`src/rtl/word_loader.sv`:
```
// word_loader: serial-to-parallel loader that assembles WIDTH bits and emits a one-cycle write strobe with the word on D.
// Optional even-parity checking is enabled by defining WORD_LOADER_PARITY_EN.
`default_nettype none

module word_loader #(
  parameter int               WIDTH     = 8,
  parameter bit               MSB_FIRST = 1'b1,
  parameter logic [WIDTH-1:0] RST       = '0
) (
  input  logic                       clk,
  input  logic                       rst,
  input  logic                       abort,
  input  logic                       s_valid,
  input  logic                       s_bit,
  output logic                       s_ready,
  output logic                       we,
  output logic [WIDTH-1:0]           D,
  output logic [$clog2(WIDTH+1)-1:0] count,
  output logic                       busy,
  output logic                       err
);

  localparam int CW = $clog2(WIDTH+1);
  localparam logic [CW-1:0] C_LAST = CW'(WIDTH - 1);

  typedef enum logic [1:0] {
    SHIFT  = 2'd0,
    PAR    = 2'd1,
    COMMIT = 2'd2
  } state_t;

  state_t            r_state;
  logic [WIDTH-1:0]  r_shift;
  logic [WIDTH-1:0]  r_d;
  logic [CW-1:0]     r_count;
  logic              r_ready;
  logic              r_err;
  logic              w_accept;
  logic [WIDTH-1:0]  w_shift_next;

  assign w_accept     = s_valid & r_ready;
  assign w_shift_next = MSB_FIRST ? {r_shift[WIDTH-2:0], s_bit}
                                  : {s_bit, r_shift[WIDTH-1:1]};

  always_ff @(posedge clk or negedge rst) begin
    if (!rst) begin
      r_state <= SHIFT;
      r_shift <= '0;
      r_d     <= RST;
      r_count <= '0;
      r_ready <= 1'b0;
      r_err   <= 1'b0;
    end else begin
      r_ready <= 1'b1;
      r_err   <= 1'b0;
      case (r_state)
        SHIFT: begin
          if (abort) begin
            r_count <= '0;
            r_shift <= '0;
          end else if (w_accept) begin
            r_shift <= w_shift_next;
            r_count <= r_count + 1'b1;
            if (r_count == C_LAST) begin
`ifdef WORD_LOADER_PARITY_EN
              r_state <= PAR;
`else
              r_state <= COMMIT;
              r_d     <= w_shift_next;
              r_ready <= 1'b0;
`endif
            end
          end
        end
`ifdef WORD_LOADER_PARITY_EN
        PAR: begin
          if (abort) begin
            r_state <= SHIFT;
            r_count <= '0;
            r_shift <= '0;
          end else if (w_accept) begin
            // Even parity: the extra bit must equal the XOR of the data bits.
            if (s_bit == ^r_shift) begin
              r_state <= COMMIT;
              r_d     <= r_shift;
              r_ready <= 1'b0;
            end else begin
              r_err   <= 1'b1;
              r_state <= SHIFT;
              r_count <= '0;
              r_shift <= '0;
            end
          end
        end
`endif
        COMMIT: begin
          r_state <= SHIFT;
          r_count <= '0;
          r_shift <= '0;
        end
        default: begin
          r_state <= SHIFT;
          r_count <= '0;
          r_shift <= '0;
        end
      endcase
    end
  end

  // we is decoded from state so an asynchronous reset drops it immediately.
  assign we      = (r_state == COMMIT);
  assign s_ready = r_ready;
  assign D       = r_d;
  assign count   = r_count;
  assign busy    = (r_count != '0) || (r_state != SHIFT);

`ifdef WORD_LOADER_PARITY_EN
  assign err = r_err;
`else
  assign err = 1'b0;
  logic w_unused;
  assign w_unused = r_err;
`endif

endmodule

`default_nettype wire

```
`config.mk`:
```
export PLATFORM = ihp-sg13g2
export DESIGN_NAME = word_loader
export DESIGN_NICKNAME = d
export VERILOG_FILES = /design/src/rtl/word_loader.sv
export SDC_FILE = /design/constraint.sdc
export NUM_CORES = 1
export LEC_CHECK = 0
export BUFFER_PORTS_ARGS = -buffer_cell sg13g2_buf_2
export CAP_MARGIN = 5
export CORE_AREA = 18 18 81 84
export DETAILED_ROUTE_END_ITERATION = 8
export DIE_AREA = 0 0 99 102
export PLACE_DENSITY = 0.71
export SLEW_MARGIN = 20
export SYNTH_ARGS = -nofsm -noshare
export SYNTH_HDL_FRONTEND = slang
export SYNTH_SLANG_ARGS = --single-unit
```
`constraint.sdc`:
```
create_clock -name clk -period 0.8 [get_ports clk]
set_input_delay 0.08 -clock clk [delete_from_list [all_inputs] [get_ports clk]]
set_output_delay 0.08 -clock clk [all_outputs]
set_load 0.005 [all_outputs]
```
==> metrics.md, run 1 <==
| Metric | Value |
|---|---|
| Worst-path maximum fanout | `8` |
| Net Count, Synth | `81` |
| I/O pin total | `21` |
| Max Slew Vio Count | `0` |
| Core ar. | `4010 um^2` |
| Metal4 Resource Use GR | `0%` |
| Achievable Freq | `1123 MHz` |
| Well Taps | `0` |
| Seq/Total Area, Yosys | `64.73%` |
| Drt first-iter violations | `36` |
| Largest net degree at the start of global routing | `9` |
| Row count | `17` |
| Worst Max-Slew Pin Slew | `0.1167 ns` |
| Leak | `139.0 nW` |
| Peak VDD IR | `9.129 mV` |
| DIE AREA | `10,100 um^2` |
| Cts hold-fix bufs | `0` |
| WL final | `2658 um` |
| Area taken by multi-input logic gates | `522.5 um^2` |
| DPL Wire Length | `2020 um` |
| Skew final | `0.006003 ns` |
| Req. time, crit path | `0.88 ns` |
| Cell Area, Synth | `1589 um^2` |
| ANT nets after route | `0` |
| Slew HR | `95.34%` |
| Failing checks | `setup timing` |
| DRT Pass-1 Iters | `4` |
| Via-to-Cell Ratio | `5.478` |
| Initial Util | `39.64%` |
| Total power | `0.001884 W` |
| Main area contributors after synthesis | `dfrbpq_1 (65%), mux2_1 (9.1%), nand2_1 (7.8%), a21oi_1 (4.0%), xnor2_1 (1.8%)` |
| CTS tree | `done` |
| Worst skew pair latency | `0.20 ns` |
| Hold Fails Final Rpt | `0` |
| Hold/Removal Path Class | `in -> reg` |
| Initial antenna violation count | `0` |
| Gpl congestion | `0.5265` |
| Cell taking the most area after synthesis | `dfrbpq_1` |
| Busiest grt layer | `Metal2` |
| Critical Path AT | `0.97 ns` |
| Netlist cell types | `20` |
| R2R depth | `4` |
| Antenna cells | `0` |
| Status | `finished with violations` |
| Max-fanout violation count | `0` |
| Placed instance area | `1851 um^2` |
| Register area | `1034 um^2` |
| Die W | `99 um` |
| Clk slew on worst S/H paths | `0.07 ns` |
| Reg-to-reg setup timing slack | `-0.09 ns` |
| Number of clock sinks | `21` |
| DR vias | `619` |
| Residual DRC | `0` |
| Die height | `102 um` |
| Vias in the first global route | `675` |
| Total Routing Usage GR | `4.120%` |
| Post-layout minimum cycle time | `0.8907 ns` |
| Reg-to-reg critical path startpoint | `s_ready` |
| CTS root buf | `buf_2` |
| CP endpoint kind | `register` |
| Fillcell total | `237` |
| Metal2 Track Usage GR | `10.30%` |
| Fin nets | `117` |
| Synthesized flop and latch total | `21` |
| CTS Buffer Depth | `2` |
| Fin area | `1934 um^2` |
| Max-capacitance violation count | `0` |
| Worst reg2reg path endpoint | `D[4]` |
| Fin crit share | `111.3%` |
| Hold endpoint | `r_shift[0]` |
| Remaining global-route overflow | `0` |
| Final setup vio count | `9` |
| First-pass GRT wire length | `4248 um` |
| PwrDens | `974.1 nW/um^2` |
| Synthesized instance count | `76` |
| Hold wc startpoint | `s_bit` |
| PortBufs | `19` |
| Setup ws final | `-0.09067 ns` |
| Share of layout cells above drive strength 1 | `34.51%` |
| Worst hold stages | `3` |
| Avg Inst Size Synth | `20.91 um^2` |
| Post-synthesis to final-layout area growth | `21.69%` |
| Crit path kind | `reg -> reg` |
| DR WL/cell | `23.52 um` |
| Synthesis Warnings | `1` |
| RSZ-0062 raised after global routing | `true` |
| Critical Path Start Type | `register` |
| CTS Buf Count | `5` |
| Synth top area share | `64.73%` |
| Htree depth | `2` |
| Routing usage on Metal3 | `6.540%` |
[per-layer routing]
| layer | wire length (um) | vias up |
|---|---|---|
| Metal1 | - | 337 |
| Metal2 | 1359 | 272 |
| Metal3 | 1240 | 10 |
| Metal4 | 58 | 0 |
| Metal5 | 0 | - |
[flip-flops by register name, indices dropped and copies added, names as in the netlist]
register and flops:
r_shift 7, r_state 1, count 4, D 8, s_ready 1
[per-stage QoR]
step | TNS [ns] | std cells | hold slack (ns) | util, % | setup slack (ns)
final | -0.7537 | 113 | 0.05966 | 48.24 | -0.09067
after global routing | -1.543 | 113 | 0.03640 | 48.24 | -0.1706
after CTS | -0.9109 | 116 | 0.05312 | 48.64 | -0.09349
after detailed placement | -0.6338 | 105 | 0.2690 | 46.15 | -0.08274
after global placement | -0.4927 | 105 | 0.2596 | 46.15 | -0.06240
after floorplan | -0.5060 | 76 | 0.1770 | - | -0.06325
[critical path, stage by stage, from the launching register on]
cell,delay [ns]
dfrbpq_2,0.20
and4_2,0.18
nand4_1,0.12
buf_4,0.14
mux2_1,0.14
[power breakdown]
| part | switching (W) | internal [W] |
|---|---|---|
| clock network | 0.000227 | 0.000136 |
| logic | 0.0000517 | 0.0000416 |
| registers | 0.00000565 | 0.00142 |
| total | 0.000284 | 0.00160 |
[cell type report]
class	instances	share of cell area (%)
flip-flops and latches	21	53.47
multi-input cells	48	27.02
repair buffers	33	15.38
clock buffers	5	2.345
clock inverters	3	0.8443
inverters	2	0.5629
tie cells	1	0.3752
[cells by family (layout without fill, tap and decap cells)]
kind of cell | after synthesis | after routing | share of synthesized area, %
AND/OR/NAND/NOR | 29 | 29 | 15.41
AO/OA/AOI/OAI | 8 | 8 | 4.566
flip-flops | 21 | 21 | 64.73
other | 1 | 1 | 0.4566
XOR/XNOR | 3 | 3 | 2.740
buffers and inverters | 6 | 43 | 2.968
multiplexers | 8 | 8 | 9.132
[cell usage after synthesis]
master    number
a21oi_1        7
and2_1         2
and4_1         1
and4_2         1
buf_1          3
buf_4          1
dfrbpq_1      21
inv_1          2
mux2_1         8
nand2_1       17
nand3_1        1
nand4_1        1
nor2_1         3
nor2_2         1
nor4_1         1
o21ai_1        1
or2_1          1
tielo          1
xnor2_1        2
xor2_1         1
[worst max-delay path by stage]
stage               endpoint      from  depth (start not counted)
floorplan               D[0]   s_ready                          4
global placement        D[2]   s_ready                          4
detailed placement      D[4]  count[1]                          4
CTS                     D[4]   s_ready                          4
global route            D[4]   s_ready                          4
finish                  D[4]   s_ready                          4
[cell usage in the layout, fill, tap and decap left out]
cell and instances:
tielo 1, a21oi_1 7, and2_1 1, and4_1 1, nand3_1 1, nor4_2 1, inv_1 5, dfrbpq_1 18
nand2_1 16, nand4_1 1, and2_2 1, or2_1 1, mux2_1 8, and4_2 1, buf_4 2, buf_2 29
buf_1 7, nand2_2 1, nor2_2 1, dfrbpq_2 3, o21ai_1 1, xnor2_1 2, nor2_1 3, xor2_1 1
[timing repair]
action / CTS / global route
setup endpoints to repair: 9 / 22
gates cloned: 0 / 0
pin swaps: 1 / 0
setup buffers: 3 / 0
gates resized for setup: 4 / 3
(Power assumes the default switching activity.)
==> inputs of run 2 (changes only) <==
--- a/config.mk
+++ b/config.mk
@@ -7,10 +7,11 @@
 export LEC_CHECK = 0
 export BUFFER_PORTS_ARGS = -buffer_cell sg13g2_buf_2
 export CAP_MARGIN = 5
-export CORE_AREA = 18 18 81 84
+export CORE_AREA = 35 35 98 101
 export DETAILED_ROUTE_END_ITERATION = 8
-export DIE_AREA = 0 0 99 102
+export DIE_AREA = 0 0 133 136
 export PLACE_DENSITY = 0.71
+export RECOVER_POWER = 25
 export SLEW_MARGIN = 20
 export SYNTH_ARGS = -nofsm -noshare
 export SYNTH_HDL_FRONTEND = slang
==> metrics.md, run 2 (synthesis results as in run 1) <==
| Metric | Value |
|---|---|
| Status | `finished with violations` |
| Failing checks | `setup timing` |
| Worst skew pair latency | `0.20 ns (about the same)` |
| Final setup vio count | `9 (unchanged)` |
| Initial antenna violation count | `0 (unchanged)` |
| DR WL/cell | `27.13 um (+15%)` |
| PortBufs | `19 (unchanged)` |
| Post-layout minimum cycle time | `0.8938 ns (+0.003154 ns)` |
| Reg-to-reg setup timing slack | `-0.09 ns (about the same)` |
| Total Routing Usage GR | `2.557% (-1.6 points)` |
| Commonest non-fill, non-tap cell in the layout | `buf_2` |
| Row count | `16 (-1)` |
| Crit path kind | `reg -> reg` |
| Worst reg2reg path endpoint | `D[6]` |
| Max reg flops | `8 (unchanged)` |
| Critical Path Sink | `D[6]` |
| Share of layout cells above drive strength 1 | `30.43% (-4.1 points)` |
| Residual DRC | `0 (unchanged)` |
| Slowest stage delay, CP | `0.20 ns (about the same)` |
| Wl on Metal2 | `1601 um (+18%)` |
| CTS Buf Count | `5 (unchanged)` |
| Die height | `136 um (+33%)` |
| Critical Path AT | `0.98 ns (about the same)` |
| Largest net degree at the start of global routing | `9 (unchanged)` |
| Setup ws final | `-0.09382 ns (-0.003154 ns)` |
| Max-fanout violation count | `0 (unchanged)` |
| Most frequent cells in the layout | `buf_2 (26), dfrbpq_1 (18), nand2_1 (16), buf_1 (13), mux2_1 (8)` |
| Initial Util | `41.79% (+2.2 points)` |
| Setup tns final | `-0.7554 ns (-0.001629 ns)` |
| CTS Buffer Depth | `2 (unchanged)` |
| Fin crit share | `111.7% (+0.39 points)` |
| Max Slew Vio Count | `0 (unchanged)` |
| Peak VDD IR | `3.086 mV (-66%)` |
| Core Util, Final | `50.91% (+2.7 points)` |
| Gpl congestion | `0.4892 (-7.1%)` |
| RSZ-0062 raised after global routing | `true` |
| CP Buf/Inv Count | `1 (unchanged)` |
| Crit path from | `s_ready` |
| Core ar. | `3803 um^2 (-5.2%)` |
| DRT Pass-1 Iters | `3 (-1)` |
| Area taken by multi-input logic gates | `522.5 um^2 (unchanged)` |
| Req. time, crit path | `0.89 ns (about the same)` |
| DR vias | `625 (+0.97%)` |
| Well Taps | `0 (unchanged)` |
| DIE AREA | `18,090 um^2 (+79%)` |
| Fin nets | `119 (+1.7%)` |
| CP top delay family | `simple AND/OR/NAND/NOR gates` |
| CTS tree | `done` |
| Worst-path maximum fanout | `8 (unchanged)` |
| WL Metal4 | `6 um (-90%)` |
| Hold/Removal Path Class | `in -> reg` |
| Slew HR | `90.74% (-4.6 points)` |
| Placed instance area | `1858 um^2 (+0.39%)` |
| I/O pin total | `21 (unchanged)` |
| Max-capacitance violation count | `0 (unchanged)` |
| Post-synthesis to final-layout area growth | `21.80% (about the same)` |
| Critical Path Stages | `4 (unchanged)` |
| PwrDens | `974.3 nW/um^2 (about the same)` |
| Critical Path Start Type | `register` |
| WL final | `3120 um (+17%)` |
| Number of clock sinks | `21 (unchanged)` |
| Register area | `1034 um^2 (unchanged)` |
| Vias in the first global route | `678 (+0.44%)` |
| Die W | `133 um (+34%)` |
| CP endpoint kind | `register` |
| DR top layer | `Metal4` |
| Total power | `0.001886 W (+0.11%)` |
| Worst Max-Slew Pin Slew | `0.2323 ns (+0.1156 ns)` |
| Worst-path cell chain | `and4_2, nand4_1, buf_4, mux2_1` |
| Metal3 wire length | `1511 um (+22%)` |
| Slowest-stage cell, CP | `dfrbpq_2` |
| DPL Wire Length | `2482 um (+23%)` |
| Leak | `125.3 nW (-9.8%)` |
| Skew final | `0.006450 ns (+0.0004464 ns)` |
| Achievable Freq | `1119 MHz (-0.35%)` |
| Via-to-Cell Ratio | `5.435 (-0.79%)` |
| ANT nets after route | `0 (unchanged)` |
| Htree depth | `2 (unchanged)` |
| Fin area | `1936 um^2 (about the same)` |
| Reg-to-reg critical path startpoint | `s_ready` |
| Fillcell total | `219 (-7.6%)` |
| Hold Fails Final Rpt | `0 (unchanged)` |
| Remaining global-route overflow | `0 (unchanged)` |
| Antenna cells | `0 (unchanged)` |
| First-pass GRT wire length | `4809 um (+13%)` |
| CTS root buf | `buf_2` |
| Clk slew on worst S/H paths | `0.07 ns (about the same)` |
| Drt first-iter violations | `36 (unchanged)` |
| R2R depth | `4 (unchanged)` |
-- run 2: changes by cell type in the layout (fill, tap and decap cells not counted) --
| cell | previous run | this run |
|---|---|---|
| buf_1 | 7 | 13 |
| buf_2 | 29 | 26 |
| buf_4 | 2 | 1 |
-- run 2: per-stage QoR --
stage | instances | setup slack [ns] | hold slack (ns)
2_1_floorplan | 76 | -0.06325 | 0.1770
3_3_place_gp | 107 | -0.06506 | 0.2623
3_5_place_dp | 107 | -0.1001 | 0.2721
4_1_cts | 116 | -0.1070 | 0.05175
5_1_grt | 115 | -0.1535 | 0.04757
6_report | 115 | -0.09382 | 0.05289
-- run 2: how the worst min path moves through the flow --
| stage | startpoint | to | slack [ns] | depth (start not counted) |
|---|---|---|---|---|
| floorplan | rst | D[0] | 0.18 | 0 |
| global placement | s_bit | r_shift[0] | 0.26 | 3 |
| detailed placement | s_bit | r_shift[0] | 0.27 | 3 |
| CTS | s_bit | r_shift[0] | 0.05 | 3 |
| global route | s_bit | r_shift[0] | 0.05 | 3 |
| finish | s_bit | r_shift[0] | 0.05 | 3 |
-- run 2: per-layer routing --
metal	up-vias	global-route usage [%]
Metal1	345	-
Metal2	278	6.212
Metal3	2	4.241
Metal4	0	0
Metal5	-	0
-- run 2: cell type report --
type | count | area share [%]
clock buffers | 5 | 2.343
clock inverters | 3 | 0.8435
flip-flops and latches | 21 | 53.42
tie cells | 1 | 0.3749
repair buffers | 35 | 15.46
multi-input cells | 48 | 26.99
inverters | 2 | 0.5623
-- run 2: where the power goes --
group	internal (W)	switching, W	total, W
clock network	0.000136	0.000230	0.000366
logic	0.0000389	0.0000537	0.0000926
registers	0.00142	0.00000545	0.00143
-- run 2: what timing repair did --
item	in CTS	in global routing
pin swaps	2	2
hold buffers	0	0
hold endpoints to repair	0	0
gates resized for setup	5	1
setup endpoints to repair	11	19
setup buffers	1	1
-- run 2: worst reg2reg max path, stage delays in order (launching register included) --
cell and delay [ns]:
dfrbpq_2 0.20, and4_2 0.18, nand4_1 0.12, buf_4 0.14, mux2_1 0.14
==> inputs of run 3 (changes only) <==
--- a/config.mk
+++ b/config.mk
@@ -7,9 +7,10 @@
 export LEC_CHECK = 0
 export BUFFER_PORTS_ARGS = -buffer_cell sg13g2_buf_2
 export CAP_MARGIN = 5
-export CORE_AREA = 35 35 98 101
+export CORE_AREA = 25 25 88 91
 export DETAILED_ROUTE_END_ITERATION = 8
-export DIE_AREA = 0 0 133 136
+export DIE_AREA = 0 0 113 116
+export GPL_TIMING_DRIVEN = 0
 export PLACE_DENSITY = 0.71
 export RECOVER_POWER = 25
 export SLEW_MARGIN = 20
==> metrics.md, run 3 (synthesis results as in run 1) <==
| Metric | Value |
|---|---|
| CP Buf/Inv Count | `2 (+1)` |
| Critical Path AT | `1.03 ns (+0.05 ns)` |
| Share of layout cells above drive strength 1 | `28.95% (-1.5 points)` |
| I/O pin total | `21 (unchanged)` |
| Die height | `116 um (-15%)` |
| PwrDens | `957.6 nW/um^2 (-1.7%)` |
| Via-to-Cell Ratio | `5.351 (-1.5%)` |
| Vias in the first global route | `664 (-2.1%)` |
| Max-fanout violation count | `0 (unchanged)` |
| Fin area | `1961 um^2 (+1.3%)` |
| Cts hold-fix bufs | `0 (unchanged)` |
| Req. time, crit path | `0.88 ns (about the same)` |
| First-pass GRT wire length | `4269 um (-11%)` |
| Hold Fails Final Rpt | `0 (unchanged)` |
| Hold slack final | `0.05304 ns (+0.0001539 ns)` |
| Die W | `113 um (-15%)` |
| Fin nets | `118 (-0.84%)` |
| Worst skew pair latency | `0.19 ns (about the same)` |
| Achievable Freq | `1056 MHz (-5.6%)` |
| Commonest non-fill, non-tap cell in the layout | `buf_2` |
| WL Metal4 | `13 um (+120%)` |
| DRT Pass-1 Iters | `3 (unchanged)` |
| Well Taps | `0 (unchanged)` |
| Gpl congestion | `0.5166 (+5.6%)` |
| RSZ-0062 raised after global routing | `true` |
| Setup ws final | `-0.1467 ns (-0.05289 ns)` |
| Skew final | `0.007755 ns (+0.001305 ns)` |
| DR top layer | `Metal4` |
| CP top delay family | `simple AND/OR/NAND/NOR gates` |
| CTS Buffer Depth | `2 (unchanged)` |
| DIE AREA | `13,110 um^2 (-28%)` |
| Row count | `17 (+1)` |
| DPL Wire Length | `2071 um (-17%)` |
| Most frequent cells in the layout | `buf_2 (24), dfrbpq_1 (18), nand2_1 (17), buf_1 (11), mux2_1 (8)` |
| Total Routing Usage GR | `3.139% (+0.58 points)` |
| CTS root buf | `buf_2` |
| Max-capacitance violation count | `0 (unchanged)` |
| Hold/Removal Path Class | `in -> reg` |
| Status | `finished with violations` |
| Drt first-iter violations | `41 (+14%)` |
| Antenna cells | `0 (unchanged)` |
| Core ar. | `4010 um^2 (+5.4%)` |
| Crit path kind | `reg -> reg` |
| DR WL/cell | `22.99 um (-15%)` |
| Metal3 wire length | `1250 um (-17%)` |
| Slew HR | `90.88% (+0.14 points)` |
| Initial antenna violation count | `0 (unchanged)` |
| Number of clock sinks | `21 (unchanged)` |
| Residual DRC | `0 (unchanged)` |
| Fin crit share | `118.3% (+6.6 points)` |
| Slowest-stage cell, CP | `dfrbpq_2` |
| Worst-path maximum fanout | `8 (unchanged)` |
| Slowest stage delay, CP | `0.20 ns (about the same)` |
| Critical Path Start Type | `register` |
| Core Util, Final | `48.91% (-2.0 points)` |
| Wl on Metal2 | `1356 um (-15%)` |
| Max Slew Vio Count | `0 (unchanged)` |
| PortBufs | `19 (unchanged)` |
| DR vias | `610 (-2.4%)` |
| Failing checks | `setup timing` |
| Leak | `138.5 nW (+11%)` |
| Initial Util | `39.64% (-2.2 points)` |
| Post-layout minimum cycle time | `0.9467 ns (+0.05289 ns)` |
| CP endpoint kind | `register` |
| Peak VDD IR | `9.110 mV (+200%)` |
| Final setup vio count | `10 (+1)` |
| CTS tree | `done` |
| Htree depth | `2 (unchanged)` |
| Max reg flops | `8 (unchanged)` |
| Worst Max-Slew Pin Slew | `0.2287 ns (-0.003605 ns)` |
| Largest net degree at the start of global routing | `9 (unchanged)` |
| Post-synthesis to final-layout area growth | `23.40%` |
| Clk slew on worst S/H paths | `0.07 ns (about the same)` |
| Worst-path cell chain | `and4_2, nand4_1, buf_4, buf_16, mux2_1` |
| CTS Buf Count | `5 (unchanged)` |
| Placed instance area | `1811 um^2 (-2.5%)` |
| ANT nets after route | `0 (unchanged)` |
| Remaining global-route overflow | `0 (unchanged)` |
| WL final | `2621 um (-16%)` |
[run 3: cell count changes in the layout (fill, tap and decap cells not counted)]
cell     previous run  this run
buf_1              13        11
buf_16              0         1
and2_1              1         2
and2_2              1         0
nor4_1              0         1
nand2_1            16        17
buf_2              26        24
nor4_2              1         0
nand2_2             1         0
buf_4               1         3
[run 3: power by group]
group          total (W)  internal, W  switching (W)
combinational  0.0000919    0.0000399      0.0000520
clock           0.000358     0.000136       0.000222
sequential       0.00143      0.00142     0.00000601
total            0.00188      0.00160       0.000280
[run 3: area by class of cell]
cell class | count | area [um^2]
tie | 1 | 7.258
clock inverter | 3 | 16.33
clock buffer | 5 | 45.36
fill | 232 | 2048
multi-input combinational | 48 | 506.2
buffer | 4 | 43.55
timing repair buffer | 30 | 297.6
sequential | 21 | 1034
inverter | 2 | 10.89
[run 3: layer usage]
layer   track usage, %  vias up
Metal5               0        -
Metal4               0        0
Metal3           5.403        4
Metal2           7.314      266
Metal1               -      340
[run 3: final timing paths]
check | start | endpoint | slack (ns) | cells after the start
setup / recovery | s_ready | D[0] | -0.15 | 5
hold / removal | s_bit | r_shift[0] | 0.05 | 3
setup reg to reg | s_ready | D[0] | -0.15 | 5
hold reg to reg | r_shift[6] | r_shift[6] | 0.30 | 2
max in group asynchronous | rst | D[5] | 0.34 | 3
min in group asynchronous | rst | s_ready | 0.16 | 2
[run 3: timing repair]
item | 4_1_cts | 5_1_grt
gates resized for setup | 5 | 3
pin swaps | 2 | 2
endpoints found under the setup margin | 10 | 22
setup buffers | 5 | 0
[run 3: through the flow]
stage	setup TNS, ns	std cells	total power [W]	setup slack (ns)
after detailed placement	-2.423	101	0.001541	-0.3066
after global routing	-1.748	114	0.001942	-0.1850
after floorplan	-0.5060	76	0.001490	-0.06325
after CTS	-1.306	114	0.001882	-0.1514
after global placement	-0.8202	95	0.001531	-0.1061
final	-1.314	114	0.001878	-0.1467
[run 3: worst register-to-register path: cells and delay by family (launching register included)]
family | cells | stage delay, ns
AND/OR/NAND/NOR | 2 | 0.30
flip-flops | 1 | 0.20
buffers and inverters | 2 | 0.20
multiplexers | 1 | 0.13
